File: src/rtl/ps2_key_tracker.sv
// PS/2 keyboard receiver: filtered line sampling, 11-bit frame check, E0/F0
// prefix decoding, N-slot held-key table and a first-word fall-through event FIFO.
module ps2_key_tracker #(
  parameter int FILTER_LEN  = 4,
  parameter int TIMEOUT_CYC = 5000,
  parameter int NUM_SLOTS   = 4,
  parameter int FIFO_DEPTH  = 8
) (
  input  logic                   clk,
  input  logic                   rst,
  input  logic                   clr,
  input  logic                   ps2_clk,
  input  logic                   ps2_dat,
  output logic [7:0]             rx_byte,
  output logic                   rx_valid,
  output logic                   frame_err,
  output logic [9:0]             evt_data,
  output logic                   evt_valid,
  input  logic                   evt_ready,
  output logic [NUM_SLOTS-1:0]   key_on,
  output logic [9*NUM_SLOTS-1:0] key_code,
  output logic                   tbl_ovf,
  output logic                   fifo_ovf
);
  localparam int FW = $clog2(FILTER_LEN + 1);
  localparam int TW = $clog2(TIMEOUT_CYC + 1);
  localparam int AW = $clog2(FIFO_DEPTH);
  localparam logic [1:0] ST_IDLE = 2'd0, ST_DATA = 2'd1, ST_PAR = 2'd2, ST_STOP = 2'd3;

  // ---------------- input conditioning (line 0 = clock, line 1 = data)
  logic [1:0] raw, filt;
  assign raw = {ps2_dat, ps2_clk};

  for (genvar g = 0; g < 2; g++) begin : g_line
    logic s1, s2, f;
    logic [FW-1:0] cnt;
    always_ff @(posedge clk or negedge rst) begin
      if (!rst) begin
        s1 <= 1'b1; s2 <= 1'b1; f <= 1'b1; cnt <= '0;
      end else begin
        s1 <= raw[g];
        s2 <= s1;
        if (s2 == f) cnt <= '0;
        else if (cnt == FW'(FILTER_LEN - 1)) begin
          f   <= s2;
          cnt <= '0;
        end else cnt <= cnt + 1'b1;
      end
    end
    assign filt[g] = f;
  end

  logic clk_q, strobe, dat;
  always_ff @(posedge clk or negedge rst)
    if (!rst) clk_q <= 1'b1;
    else      clk_q <= filt[0];
  assign strobe = clk_q & ~filt[0];
  assign dat    = filt[1];

  // ---------------- frame FSM
  logic [1:0]    state;
  logic [2:0]    bcnt;
  logic [7:0]    shreg;
  logic          par;
  logic [TW-1:0] tmo;

  always_ff @(posedge clk or negedge rst) begin
    if (!rst) begin
      state <= ST_IDLE; bcnt <= '0; shreg <= '0; par <= 1'b0; tmo <= '0;
      rx_byte <= '0; rx_valid <= 1'b0; frame_err <= 1'b0;
    end else begin
      rx_valid  <= 1'b0;
      frame_err <= 1'b0;
      if (clr) begin
        state <= ST_IDLE;
        tmo   <= '0;
      end else if (strobe) begin
        tmo <= '0;
        case (state)
          ST_IDLE: if (!dat) begin state <= ST_DATA; bcnt <= '0; end
                   else frame_err <= 1'b1;
          ST_DATA: begin
            shreg <= {dat, shreg[7:1]};
            bcnt  <= bcnt + 1'b1;
            if (bcnt == 3'd7) state <= ST_PAR;
          end
          ST_PAR: begin par <= dat; state <= ST_STOP; end
          default: begin
            // odd parity: data plus parity bit must carry an odd number of ones
            if (dat && ^{shreg, par}) begin rx_byte <= shreg; rx_valid <= 1'b1; end
            else frame_err <= 1'b1;
            state <= ST_IDLE;
          end
        endcase
      end else if (state != ST_IDLE) begin
        if (tmo == TW'(TIMEOUT_CYC - 1)) begin
          frame_err <= 1'b1;
          state     <= ST_IDLE;
          tmo       <= '0;
        end else tmo <= tmo + 1'b1;
      end
    end
  end

  // ---------------- byte decoder
  logic       ext_f, brk_f, ev_vld, bat, is_drop;
  logic [9:0] ev_data;

  always_comb begin
    is_drop = 1'b0;
    case (rx_byte)
      8'hE1, 8'hFA, 8'hEE, 8'hFE, 8'h00, 8'hFF: is_drop = 1'b1;
      default: is_drop = 1'b0;
    endcase
  end

  always_ff @(posedge clk or negedge rst) begin
    if (!rst) begin
      ext_f <= 1'b0; brk_f <= 1'b0; ev_vld <= 1'b0; bat <= 1'b0; ev_data <= '0;
    end else begin
      ev_vld <= 1'b0;
      bat    <= 1'b0;
      if (clr || frame_err) begin
        ext_f <= 1'b0; brk_f <= 1'b0;
      end else if (rx_valid) begin
        if (rx_byte == 8'hE0)      ext_f <= 1'b1;
        else if (rx_byte == 8'hF0) brk_f <= 1'b1;
        else begin
          ext_f <= 1'b0; brk_f <= 1'b0;
          if (!is_drop) begin
            if (rx_byte == 8'hAA && !ext_f && !brk_f) bat <= 1'b1;
            else begin
              ev_vld  <= 1'b1;
              ev_data <= {brk_f, ext_f, rx_byte};
            end
          end
        end
      end
    end
  end

  // ---------------- key table
  logic [NUM_SLOTS-1:0]      on, match, free_oh;
  logic [NUM_SLOTS-1:0][8:0] code;
  logic                      hit, found, push;

  for (genvar i = 0; i < NUM_SLOTS; i++) begin : g_slot
    assign match[i]           = on[i] && (code[i] == ev_data[8:0]);
    assign key_code[9*i +: 9] = on[i] ? code[i] : 9'h0F0;
  end
  assign hit    = |match;
  assign key_on = on;

  always_comb begin
    free_oh = '0;
    found   = 1'b0;
    for (int i = 0; i < NUM_SLOTS; i++)
      if (!on[i] && !found) begin
        free_oh[i] = 1'b1;
        found      = 1'b1;
      end
  end

  always_ff @(posedge clk or negedge rst) begin
    if (!rst) begin
      on <= '0; code <= '0; tbl_ovf <= 1'b0;
    end else if (clr) begin
      on <= '0; tbl_ovf <= 1'b0;
    end else if (bat) begin
      on <= '0;
    end else if (ev_vld) begin
      if (ev_data[9]) on <= on & ~match;
      else if (!hit) begin
        if (found) begin
          on <= on | free_oh;
          for (int i = 0; i < NUM_SLOTS; i++)
            if (free_oh[i]) code[i] <= ev_data[8:0];
        end else tbl_ovf <= 1'b1;
      end
    end
  end

  // typematic repeats of a held key never reach the FIFO
  assign push = ev_vld && (ev_data[9] || !hit) && !clr;

  // ---------------- event FIFO
  logic [9:0]    mem [FIFO_DEPTH];
  logic [AW-1:0] wp, rp;
  logic [AW:0]   cnt;
  logic          full, pop, do_push;

  assign evt_valid = (cnt != '0);
  assign full      = (cnt == (AW+1)'(FIFO_DEPTH));
  assign pop       = evt_valid && evt_ready;
  assign do_push   = push && (!full || pop);
  assign evt_data  = evt_valid ? mem[rp] : 10'h000;

  always_ff @(posedge clk or negedge rst) begin
    if (!rst) begin
      wp <= '0; rp <= '0; cnt <= '0; fifo_ovf <= 1'b0;
    end else if (clr) begin
      wp <= '0; rp <= '0; cnt <= '0; fifo_ovf <= 1'b0;
    end else begin
      if (do_push) wp <= wp + 1'b1;
      if (pop)     rp <= rp + 1'b1;
      case ({do_push, pop})
        2'b10:   cnt <= cnt + 1'b1;
        2'b01:   cnt <= cnt - 1'b1;
        default: cnt <= cnt;
      endcase
      if (push && full && !pop) fifo_ovf <= 1'b1;
    end
  end

  always_ff @(posedge clk)
    if (do_push) mem[wp] <= ev_data;

endmodule

File: config.mk
export PLATFORM = ihp-sg13g2
export DESIGN_NAME = ps2_key_tracker
export DESIGN_NICKNAME = d
export VERILOG_FILES = /design/src/rtl/ps2_key_tracker.sv
export SDC_FILE = /design/constraint.sdc
export NUM_CORES = 1
export LEC_CHECK = 0
export ABC_AREA = 1
export BUFFER_PORTS_ARGS = -buffer_cell sg13g2_buf_2
export CAP_MARGIN = 0
export CORE_ASPECT_RATIO = 0.8
export CORE_MARGIN = 25
export CORE_UTILIZATION = 47
export CTS_CLUSTER_DIAMETER = 120
export DETAILED_ROUTE_END_ITERATION = 12
export HOLD_SLACK_MARGIN = 0.02
export PLACE_DENSITY = 0.66
export REMOVE_ABC_BUFFERS = 1
export SYNTH_ARGS = -nofsm -noshare
export SYNTH_HDL_FRONTEND = slang
export SYNTH_SLANG_ARGS = --single-unit
File: constraint.sdc
create_clock -name clk -period 1.94 [get_ports clk]
set_clock_uncertainty 0.05 [all_clocks]
set_input_delay 0.485 -clock clk [delete_from_list [all_inputs] [get_ports clk]]
set_output_delay 0.485 -clock clk [all_outputs]
set_load 0.01 [all_outputs]
* Word-level counts from Yosys, hierarchy flattened
Memories as Yosys holds them, arrays and structs flattened. Cells that the tools add are included.
Storage, ports and cells: flip-flop bits (word level) 116, latch bits 0, bits in writable memories 80, ROM bits 0, bits of input ports 6, output and inout port bits 63, logic and storage cells 241, memories 1
Memory list:
- mem | depth 8, width 10, read ports 1, clocked after memory_dff 0, write ports 1, RTL line 187 | logic [9:0] mem [FIFO_DEPTH];
Cells by class: $add $sub $neg 8, $mul 0, divide/modulo/power cells 0, $lt $le $gt $ge 0, equality and inequality tests 33, shifts and indexed selects 0, mux-type cells 83, bitwise logic cells 18, reduce and logical (&&, ||, !) cells 66
Operators with widths (number):
- $eq A8 B8 Y1 const B | 8
- $mux W13 | 4
- $mux W1 | 48
- $eq A9 B9 Y1 | 4
- $mux W9 | 4
- $mux W4 | 7
- $reduce_and A7 Y1 | 4
- $mux W3 | 9
- $logic_and A1 B1 Y1 | 16
- $add A3 B1 Y3 const B | 5
- $not A1 Y1 | 14
- $reduce_bool A2 Y1 | 7
- $add A13 B1 Y13 const B | 1
- $eq A13 B13 Y1 const B | 1
- $mux W2 | 6
- $ne A2 B2 Y1 const B | 6
- $ne A4 B4 Y1 const B | 3
- $reduce_and A4 Y1 | 3
- $reduce_bool A3 Y1 | 4
- $logic_not A1 Y1 | 11
- $mux W10 | 1
- $reduce_and A3 Y1 | 3
- $reduce_xor A9 Y1 | 1
- $logic_not A8 Y1 | 1
- other kinds (27) | 37

* Depth between registers and ports, before layout
Gate-level depths: netlist of run 1.
depth after elaboration 16, depth in mapped cells 21

* Worst setup path before layout of run 1
OpenSTA, ideal clock, no wires.
kind in2reg, start in clr, end reg code[10] in the netlist's numbering, data arrival time 1439 ps, required time 1762 ps, setup slack 322 ps, cell stages on the path 9, cell sequence buf_4 -> nor2_1 -> inv_1 -> nor2_1 -> nor2b_1 -> nand3_1 -> buf_1 -> buf_2 -> o21ai_1
On the way: longest elaborated chain between the ends 2
RTL lines:
- from (decl) | RTL line 11 | input logic clr,
- $not A1 Y1 (no line)
- $reduce_and A7 Y1 (no line)
- to (signal, indexed assignment) | RTL line 177 | if (free_oh[i]) code[i] <= ev_data[8:0];
- to (decl) | RTL line 144 | logic [NUM_SLOTS-1:0][8:0] code;
Every way passes these cells. A chain may end at the register's enable or synchronous reset.

* Worst setup path after layout of run 1
start reg rp[2], end out evt_data[3]
On the way: longest elaborated chain between the ends 2
RTL lines:
- from (decl) | RTL line 188 | logic [AW-1:0] wp, rp;
- from (signal assigned) | RTL line 205 | if (pop) rp <= rp + 1'b1;
- $mem_v2 Z8 W10
- $mux W10 | RTL line 196 | assign evt_data = evt_valid ? mem[rp] : 10'h000;
- to (decl) | RTL line 17 | output logic [9:0] evt_data,
Every way passes these cells.

==> flow_summary.json, run 1 <==
{
  "dominantRegCellSynth": "dfrbpq_1",
  "gp_congestion": 0.498,
  "end_kind": "output pin",
  "synthDistinctLibCells": 35,
  "multi_input_area_um2": 6750,
  "synth_commonest_cells": "nand2_1, dfrbpq_1, o21ai_1",
  "grt_pass1_vias": 8166,
  "cts-root-buf": "buf_8",
  "die_h_um": 224,
  "synthCells": 1156,
  "dr.pass1.iters": 5,
  "post-route-period-util_pct": 95.2,
  "crit_type": "reg -> out",
  "syn-mean-instance-area_um2": 15.4,
  "power.density_nw_per_um2": 512,
  "use_metal3_pct": 12.8,
  "use_metal2_pct": 16.2,
  "wire_per_inst_um": 23.5,
  "synth-seq-cells": 196,
  "arrival_ns": 1.31,
  "yosysMostFrequentCell": "nand2_1",
  "die_w_um": 268,
  "clockBufferDepth": 3,
  "num_vias": 8100,
  "violations": "max-fanout violations",
  "synth_top_area_share_pct": 53.8,
  "crit_end": "evt_data[3]",
  "track_usage_pct": 7.18,
  "regArea_um2": 9620,
  "fmax_ghz": 0.542,
  "layout-drive-gt1-share_pct": 14.2,
  "hpwlAfterDp_um": 25400,
  "maxCapViolCount": 0,
  "syn-cell-area_um2": 17800,
  "grt_pass1_wl_um": 52100,
  "viasPerCell": 5.73,
  "fin_setup_tns_ns": 0,
  "slew_viol_final": 0,
  "nFillCells": 2051,
  "grt_max_degree": 17,
  "path_clk_slew_ns": 0.03,
  "synth_area_leaders": "dfrbpq_1, o21ai_1, nand2_1",
  "grtUsagemetal4_pct": 0.0425,
  "busiest_layer": "Metal2",
  "portBuffers": 68,
  "areaGrowthSynthToFinish_pct": 17.5,
  "worst_setup_path_startpoint": "rp[2]",
  "r2r_cells": 16,
  "ios": 69,
  "start_util_pct": 48.3,
  "dr.first_iter.drc_count": 418,
  "vdd_drop_max_mv": 55.3,
  "core_um2": 36900,
  "crit_required_ns": 1.40,
  "relSlewSlack_pct": 85.9,
  "setup_viol": 0,
  "final_net_count": 1417,
  "drv_fanout": 1,
  "ant_nets": 0,
  "rr_endpoint": "mem[1][0]",
  "start_kind": "register",
  "h-tree-depth": 5,
  "tightest_slew_ns": 0.353,
  "synth_top_area_cell": "dfrbpq_1",
  "route.detailed.drc": 0,
  "run_status": "complete, but fails checks",
  "hold_violations": 0,
  "clock-sinks": 196,
  "rows": 45,
  "hp-class": "reg -> reg",
  "r2r_start": "ev_data[0]",
  "clkLatencyLatePin_ns": 0.38,
  "place_area_um2": 19200,
  "routed_wl_um": 33300,
  "die_area_um2": 60100,
  "cellLeakagePower_nw": 1100,
  "synth_warnings": 1,
  "antenna_found_initial": 0,
  "cts_tree": "done",
  "diodes": 0,
  "worst-path-max-fanout": 6,
  "r2r_slack_ns": 0.15,
  "dpl_worst_slack_ns": 0.00617,
  "yosysSeqAreaShare_pct": 53.8,
  "final_cell_area_um2": 21000,
  "holdBufCountCts": 0,
  "cts_buffers": 49,
  "fin_crit_ns": 1.85,
  "power.total_mw": 10.7,
  "grt_overflow_total": 0,
  "nWellTaps": 0,
  "layout_setup_ws_ns": 0.0934
}
## worst min path at each step
stage | start | to | slack (ns) | cells past startpoint
6_report | g_line[0].s1 | g_line[0].s2 | 0.14 | 0
4_1_cts | g_line[0].s1 | g_line[0].s2 | 0.14 | 0
3_5_place_dp | g_line[0].s1 | g_line[0].s2 | 0.14 | 0
2_1_floorplan | g_line[0].s1 | g_line[0].s2 | 0.13 | 0
3_3_place_gp | g_line[0].s1 | g_line[0].s2 | 0.13 | 0
5_1_grt | g_line[0].s1 | g_line[0].s2 | 0.14 | 0
## repair_timing
item	in CTS	in global routing
pin swaps	0	7
resized for setup	20	29
setup buffers	0	11
endpoints found under the setup margin	13	80
## critical path, cell delays in order, from the launching register on
cell and delay (ns):
dfrbpq_2 0.22, inv_4 0.04, buf_2 0.10, buf_2 0.12
a21oi_1 0.08, o21ai_1 0.06, a21o_1 0.11, a21oi_1 0.10
buf_2 0.11
## through the flow
step                      utilization, %  hold slack [ns]  cells
final                               56.8            0.142   1413
after CTS                           56.4            0.143   1402
after global placement              52.0            0.134   1346
after global routing                56.8            0.144   1413
after detailed placement            52.0            0.135   1349
after floorplan                        -            0.134   1164
## placed cells by master (no fill, tap or decap), drive strengths merged
master  instances
and3            3
a21oi          67
a21o           12
nand3          29
xnor2          20
or2             1
a221oi          3
a22oi           7
nand3b          2
mux2            9
nand4           7
buf           245
tiehi          80
nor2           87
inv           142
o21ai         185
xor2           14
nand2         223
dfrbpq        196
nor3           26
and2            4
nor2b           8
nand2b         35
nor4            8
## kinds of logic (layout without fill, tap and decap cells)
kind of cell / after synthesis / count (layout) / share of synthesized area (%)
compound gates: 274 / 274 / 14.4
xor+xnor: 34 / 34 / 2.77
flops: 196 / 196 / 53.8
simple gates: 433 / 433 / 19.5
mux: 9 / 9 / 0.915
other cells: 1 / 80 / 0.0407
buf+inv: 209 / 387 / 8.63
## cell type report
type | count | share of cell area [%]
multi-input cells | 750 | 32.2
inverters | 138 | 3.87
repair buffers | 196 | 8.07
clock buffers | 49 | 7.17
clock inverters | 4 | 0.104
flip-flops and latches | 196 | 45.9
tie cells | 80 | 2.77
## power breakdown
part	internal [mW]	total (mW)	switching (mW)
Combinational	0.400	1.10	0.703
Clock	2.45	3.68	1.23
Sequential	5.81	5.94	0.138
## sequential cells by signal (all words and copies together) (netlist names), 2 cells and up
register,count
g_line.s1,2
bcnt,3
tmo,13
mem,80
ev_data,10
g_line.s2,2
key_on,4
shreg,8
cnt,4
rp,3
rx_byte,8
g_line.cnt,6
state,2
wp,3
code,36
## layer usage
metal | up-vias | share of wire (%) | routed length (µm)
Metal3 | 127 | 48 | 16100
Metal1 | 4325 | - | -
Metal4 | 4 | 1.8 | 588
Metal2 | 3644 | 50 | 16600
Metal5 | - | 0.021 | 7
Note: power is estimated with default switching activity, not from simulation.
==> inputs of run 2 (changes only) <==
--- a/config.mk
+++ b/config.mk
@@ -6,7 +6,7 @@
 export NUM_CORES = 1
 export LEC_CHECK = 0
 export ABC_AREA = 1
-export BUFFER_PORTS_ARGS = -buffer_cell sg13g2_buf_2
+export BUFFER_PORTS_ARGS = -buffer_cell sg13g2_buf_4
 export CAP_MARGIN = 0
 export CORE_ASPECT_RATIO = 0.8
 export CORE_MARGIN = 25
==> run 2 against run 1 <==
Net effect: the flow still finishes with violations (max-fanout violations); worst setup slack got worse by 0.0060 ns; maximum frequency fell by 0.32%; register-to-register slack barely moved; utilization rose by 1.0 points; global-route usage rose by 0.16 points; sequential cell count did not move; count of clock-buffer cells in the layout did not move; design area rose by 1.8%; sequential power barely moved; combinational power barely moved; cell count fell by 0.35%; clock power barely moved.
==> flow_summary.json, run 2 (synthesis results as in run 1) <==
{
  "wire_per_inst_um": 23.9,
  "track_usage_pct": 7.34,
  "use_metal2_pct": 16.4,
  "grt_pass1_vias": 8249,
  "end_kind": "output pin",
  "setup_viol": 0,
  "post-route-period-util_pct": 95.5,
  "nFillCells": 1962,
  "maxCapViolCount": 0,
  "hold_violations": 0,
  "route.detailed.drc": 0,
  "power.density_nw_per_um2": 504,
  "critPathBufInv": 4,
  "num_vias": 8053,
  "path_cells": "inv_4, buf_2, buf_8, a21oi_1, o21ai_1, a21o_1, a21oi_1, buf_4",
  "dr.first_iter.drc_count": 380,
  "tightest_slew_ns": 0.296,
  "cts_buffers": 49,
  "comb_power_share_pct": 10.3,
  "vdd_drop_max_mv": 30.1,
  "grt_pass1_wl_um": 53000,
  "arrival_ns": 1.32,
  "diodes": 0,
  "grt_setup_unrepaired": "yes",
  "final_net_count": 1412,
  "top_regs": "mem x80, code x36, tmo x13",
  "seqPwrFrac_pct": 55.3,
  "layout-drive-gt1-share_pct": 14.7,
  "relSlewSlack_pct": 88.2,
  "violations": "max-fanout violations",
  "ios": 69,
  "cts-root-buf": "buf_8",
  "largest-register": "mem",
  "hp-class": "reg -> reg",
  "nWellTaps": 0,
  "routed_wl_um": 33700,
  "worst-path-max-fanout": 8,
  "gp_congestion": 0.495,
  "h-tree-depth": 5,
  "busiest_layer": "Metal2",
  "worst_hold_slack_ns": 0.142,
  "start_kind": "register",
  "cellLeakagePower_nw": 1100,
  "holdBufCountCts": 0,
  "final_common_cell": "nand2_1",
  "finish.utilization_pct": 57.9,
  "use_metal3_pct": 13.2,
  "portBuffers": 68,
  "critical_path.top_delay_family": "buffers and inverters",
  "intPower_mw": 8.68,
  "crit_slowest_cell": "dfrbpq_2",
  "crit_required_ns": 1.40,
  "die_area_um2": 60100,
  "grt_max_degree": 17,
  "power_switching_mw": 2.07,
  "die_h_um": 224,
  "fin_setup_tns_ns": 0,
  "multi_input_area_um2": 6750,
  "run_status": "complete, but fails checks",
  "start_util_pct": 48.3,
  "antenna_found_initial": 0,
  "p_sw_share_pct": 19.2,
  "mostFrequentLayoutCells": "nand2_1, o21ai_1, dfrbpq_1",
  "ant_nets": 0,
  "crit_type": "reg -> out",
  "regArea_um2": 9620,
  "fin_crit_ns": 1.85,
  "path_clk_slew_ns": 0.03,
  "slew_viol_final": 0,
  "r2r_start": "ev_data[4]",
  "clock-sinks": 196,
  "cts_tree": "done",
  "clockBufferDepth": 3,
  "drv_fanout": 1,
  "areaGrowthSynthToFinish_pct": 19.7,
  "worst_setup_path_startpoint": "rp[0]",
  "core_um2": 36900,
  "hp-start": "g_line[1].s1",
  "viasPerCell": 5.72,
  "rows": 45,
  "grtUsagemetal4_pct": 0.0780,
  "dr.pass1.iters": 5,
  "largest_reg_flops": 80,
  "die_w_um": 268,
  "critPathMaxStageDelay_ns": 0.22,
  "clkLatencyLatePin_ns": 0.38,
  "hpwlAfterDp_um": 25500,
  "p_clk_share_pct": 34.4,
  "fmax_ghz": 0.540,
  "grt_overflow_total": 0,
  "crit_path_frequent_cell": "a21oi_1"
}
==> run 2: changes by cell type in the layout (fill, tap and decap cells not counted), sizes merged <==
cell  before  now
buf      245  240
==> run 2: through the flow <==
step | power (mW) | setup WS (ns) | instances | cell area [µm²]
global placement | 7.01 | 0.0864 | 1347 | 19600
detailed placement | 7.04 | 0.00680 | 1347 | 19600
CTS | 10.7 | 0.00588 | 1400 | 21100
global route | 11.1 | -0.0304 | 1408 | 21400
floorplan | 6.63 | -0.00671 | 1164 | 17700
finish | 10.8 | 0.0874 | 1408 | 21400
==> run 2: cell type report <==
cell class / count / area share (%)
flip-flops and latches: 196 / 45.1
clock buffers: 49 / 7.05
tie cells: 80 / 2.72
repair buffers: 191 / 9.65
inverters: 138 / 3.80
multi-input cells: 750 / 31.6
clock inverters: 4 / 0.102
==> run 2: power groups by stage <==
stage	logic, mW	clock network, mW	registers (mW)
after global placement	1.03	0	5.98
after CTS	1.07	3.72	5.94
final	1.11	3.69	5.95
after detailed placement	1.05	0	5.99
after floorplan	0.671	0	5.96
after global routing	1.25	3.89	5.97
==> run 2: path summary, 6_finish.rpt <==
check | to | slack (ns) | cells past startpoint
hold / removal | g_line[1].s2 | 0.14 | 0
setup reg to reg | mem[6][1] | 0.15 | 14
min in group asynchronous | rp[2] | 0.28 | 1
setup / recovery | evt_data[6] | 0.09 | 8
max in group asynchronous | shreg[1] | 1.07 | 3
hold reg to reg | g_line[1].s2 | 0.14 | 0
==> run 2: routing by layer <==
metal   vias up  wire, µm
Metal4        2       743
Metal3      148     16100
Metal5        -         8
Metal1     4303         -
Metal2     3600     16800
==> run 2: what timing repair did <==
item | CTS | global route
setup buffers | 0 | 8
gates resized for setup | 22 | 34
endpoints found under the hold margin | 0 | 0
pin swaps | 0 | 2
setup endpoints to repair | 14 | 90
==> inputs of run 3 (changes only) <==
--- a/config.mk
+++ b/config.mk
@@ -5,7 +5,7 @@
 export SDC_FILE = /design/constraint.sdc
 export NUM_CORES = 1
 export LEC_CHECK = 0
-export ABC_AREA = 1
+export ABC_AREA = 0
 export BUFFER_PORTS_ARGS = -buffer_cell sg13g2_buf_4
 export CAP_MARGIN = 0
 export CORE_ASPECT_RATIO = 0.8
==> run 3 against run 2 <==
Net effect: the flow still finishes with violations (max-fanout violations); clock power barely moved; design area barely moved; wire length fell by 5.8%; synthesized cell count fell by 26%; critical path depth rose by 3; hold slack barely moved; critical path type is now reg -> reg; critical endpoint is now mem[5][2].
==> flow_summary.json, run 3 <==
{
  "h-tree-depth": 5,
  "tightest_slew_ns": 0.336,
  "ant_nets": 0,
  "end_kind": "register",
  "synth_area_leaders": "dfrbpq_1, mux2_1, mux4_1",
  "cts_tree": "done",
  "layout-drive-gt1-share_pct": 15.8,
  "path_cells": "xnor2_1, nand4_1, nor3_2, buf_2, nor4_2, o21ai_1, buf_4, nor4_2, buf_8, buf_2, mux2_1",
  "hold_violations": 0,
  "final_cell_area_um2": 21300,
  "die_area_um2": 60100,
  "routed_wl_um": 31700,
  "synth_top_area_share_pct": 53.8,
  "final_net_count": 1102,
  "wl_metal2_um": 15700,
  "place_area_um2": 19700,
  "fin_crit_ns": 1.83,
  "ios": 69,
  "clockBufferDepth": 3,
  "path_clk_slew_ns": 0.03,
  "crit_type": "reg -> reg",
  "mostFrequentLayoutCells": "dfrbpq_1, mux2_1, buf_1",
  "clock-sinks": 196,
  "grt_pass1_wl_um": 49500,
  "fin_setup_tns_ns": 0,
  "stdcell_count": 1098,
  "drv_fanout": 1,
  "critPathBufInv": 4,
  "fmax_ghz": 0.546,
  "post-route-period-util_pct": 94.4,
  "start_util_pct": 48.3,
  "areaGrowthSynthToFinish_pct": 19.6,
  "yosysSeqAreaShare_pct": 53.8,
  "critical_path.top_delay_family": "buffers and inverters",
  "critPathMaxStageDelay_ns": 0.26,
  "grt_pass1_vias": 7301,
  "start_kind": "register",
  "vdd_drop_max_mv": 8.54,
  "crit_slowest_cell": "dfrbpq_2",
  "wl_metal3_um": 15800,
  "synthDistinctLibCells": 34,
  "synth_top_area_cell": "dfrbpq_1",
  "syn-cell-area_um2": 17900,
  "rows": 45,
  "num_vias": 6667,
  "cts_buffers": 49,
  "crit_required_ns": 2.14,
  "violations": "max-fanout violations",
  "synth-seq-cells": 196,
  "syn-mean-instance-area_um2": 20.9,
  "yosysMostFrequentCell": "dfrbpq_1",
  "cts-root-buf": "buf_8",
  "route.detailed.drc": 0,
  "largest-register": "mem",
  "finish.utilization_pct": 57.7,
  "dominantRegCellSynth": "dfrbpq_1",
  "power.density_nw_per_um2": 466,
  "power.total_mw": 9.94,
  "dr_wl_metal4_um": 219,
  "grt_overflow_total": 0,
  "dr.pass1.iters": 4,
  "holdBufCountCts": 0,
  "die_h_um": 224,
  "die_w_um": 268,
  "setup_viol": 0,
  "run_status": "complete, but fails checks",
  "dr.first_iter.drc_count": 209,
  "arrival_ns": 2.03,
  "diodes": 0,
  "slew_viol_final": 0,
  "hpwlAfterDp_um": 24100,
  "track_usage_pct": 6.99,
  "antenna_found_initial": 0,
  "place_inst": 1042,
  "maxCapViolCount": 0,
  "viasPerCell": 6.07,
  "core_um2": 37000,
  "wire_per_inst_um": 28.9,
  "worst-path-max-fanout": 8,
  "largest_reg_flops": 80,
  "grt_max_degree": 17,
  "cellLeakagePower_nw": 1130,
  "clkLatencyLatePin_ns": 0.38,
  "hp-class": "reg -> reg",
  "final_common_cell": "dfrbpq_1",
  "relSlewSlack_pct": 86.6,
  "synth_commonest_cells": "dfrbpq_1, mux2_1, buf_1",
  "synthCells": 853,
  "portBuffers": 68,
  "gp_congestion": 0.504,
  "top_regs": "mem x80, code x36, tmo x13",
  "synth_warnings": 1,
  "nWellTaps": 0
}
==> run 3: changes by cell type in the layout (fill, tap and decap cells not counted), sizes merged, moves of 11 or more <==
| cell | change |
|---|---|
| inv | -112 |
| nand2 | -181 |
| nor2 | -40 |
| a21oi | -39 |
| mux2 | +134 |
| and2 | +22 |
| nand4 | +12 |
| nor4 | +11 |
| o21ai | -155 |
| mux4 | +20 |
| xnor2 | +21 |
==> run 3: through the flow <==
| step | hold WS [ns] | setup slack (ns) |
|---|---|---|
| after global placement | 0.134 | 0.0595 |
| after detailed placement | 0.134 | -0.000762 |
| after CTS | 0.142 | 0.00653 |
| after floorplan | 0.134 | -0.483 |
| after global routing | 0.149 | -0.0278 |
| final | 0.142 | 0.109 |
==> run 3: path summary, 6_finish.rpt <==
check | to | start | depth (start not counted) | slack (ns)
setup / recovery | mem[5][2] | ev_data[3] | 11 | 0.11
hold / removal | g_line[1].s2 | g_line[1].s1 | 0 | 0.14
setup reg to reg | mem[5][2] | ev_data[3] | 11 | 0.11
hold reg to reg | g_line[1].s2 | g_line[1].s1 | 0 | 0.14
max in group asynchronous | rp[1] | rst | 3 | 0.98
min in group asynchronous | code[16] | rst | 1 | 0.27
==> run 3: worst register-to-register path, stage delays in order, from the launching register on <==
cell      delay, ns
dfrbpq_2       0.26
xnor2_1        0.12
nand4_1        0.20
nor3_2         0.14
buf_2          0.12
nor4_2         0.05
o21ai_1        0.19
buf_4          0.18
nor4_2         0.05
buf_8          0.10
buf_2          0.10
mux2_1         0.14
==> run 3: layout make-up <==
| class | instances | area, µm² |
|---|---|---|
| clock buffers | 49 | 1500 |
| clock inverters | 4 | 21.8 |
| fillers | 1838 | 15600 |
| inverters | 26 | 142 |
| multi-input cells | 548 | 7300 |
| flip-flops and latches | 196 | 9610 |
| tie cells | 80 | 581 |
| repair buffers | 195 | 2180 |
==> run 3: per-layer routing <==
| metal | share of wire (%) | vias up | global-route usage, % |
|---|---|---|---|
| Metal3 | 50 | 52 | 12.8 |
| Metal1 | - | 3535 | - |
| Metal4 | 0.69 | 2 | 0 |
| Metal5 | 0.022 | - | 0 |
| Metal2 | 49 | 3078 | 15.3 |
==> run 3: cells by family after synthesis <==
family / Yosys count / share of synthesized area [%]
buf+inv: 108 / 5.50
simple gates: 257 / 13.4
mux: 163 / 18.8
compound gates: 68 / 3.63
flops: 196 / 53.8
xor+xnor: 60 / 4.88
other cells: 1 / 0.0407
==> run 3: repair_timing <==
action,CTS,global route
endpoints found under the setup margin,27,67
resized for setup,7,14
endpoints found under the hold margin,0,0
pin swaps,0,5
setup buffers,0,3
==> run 3: report_power, final <==
| group | switching, mW | internal (mW) |
|---|---|---|
| sequential | 0.0972 | 5.66 |
| combinational | 0.291 | 0.223 |
| clock | 1.21 | 2.45 |
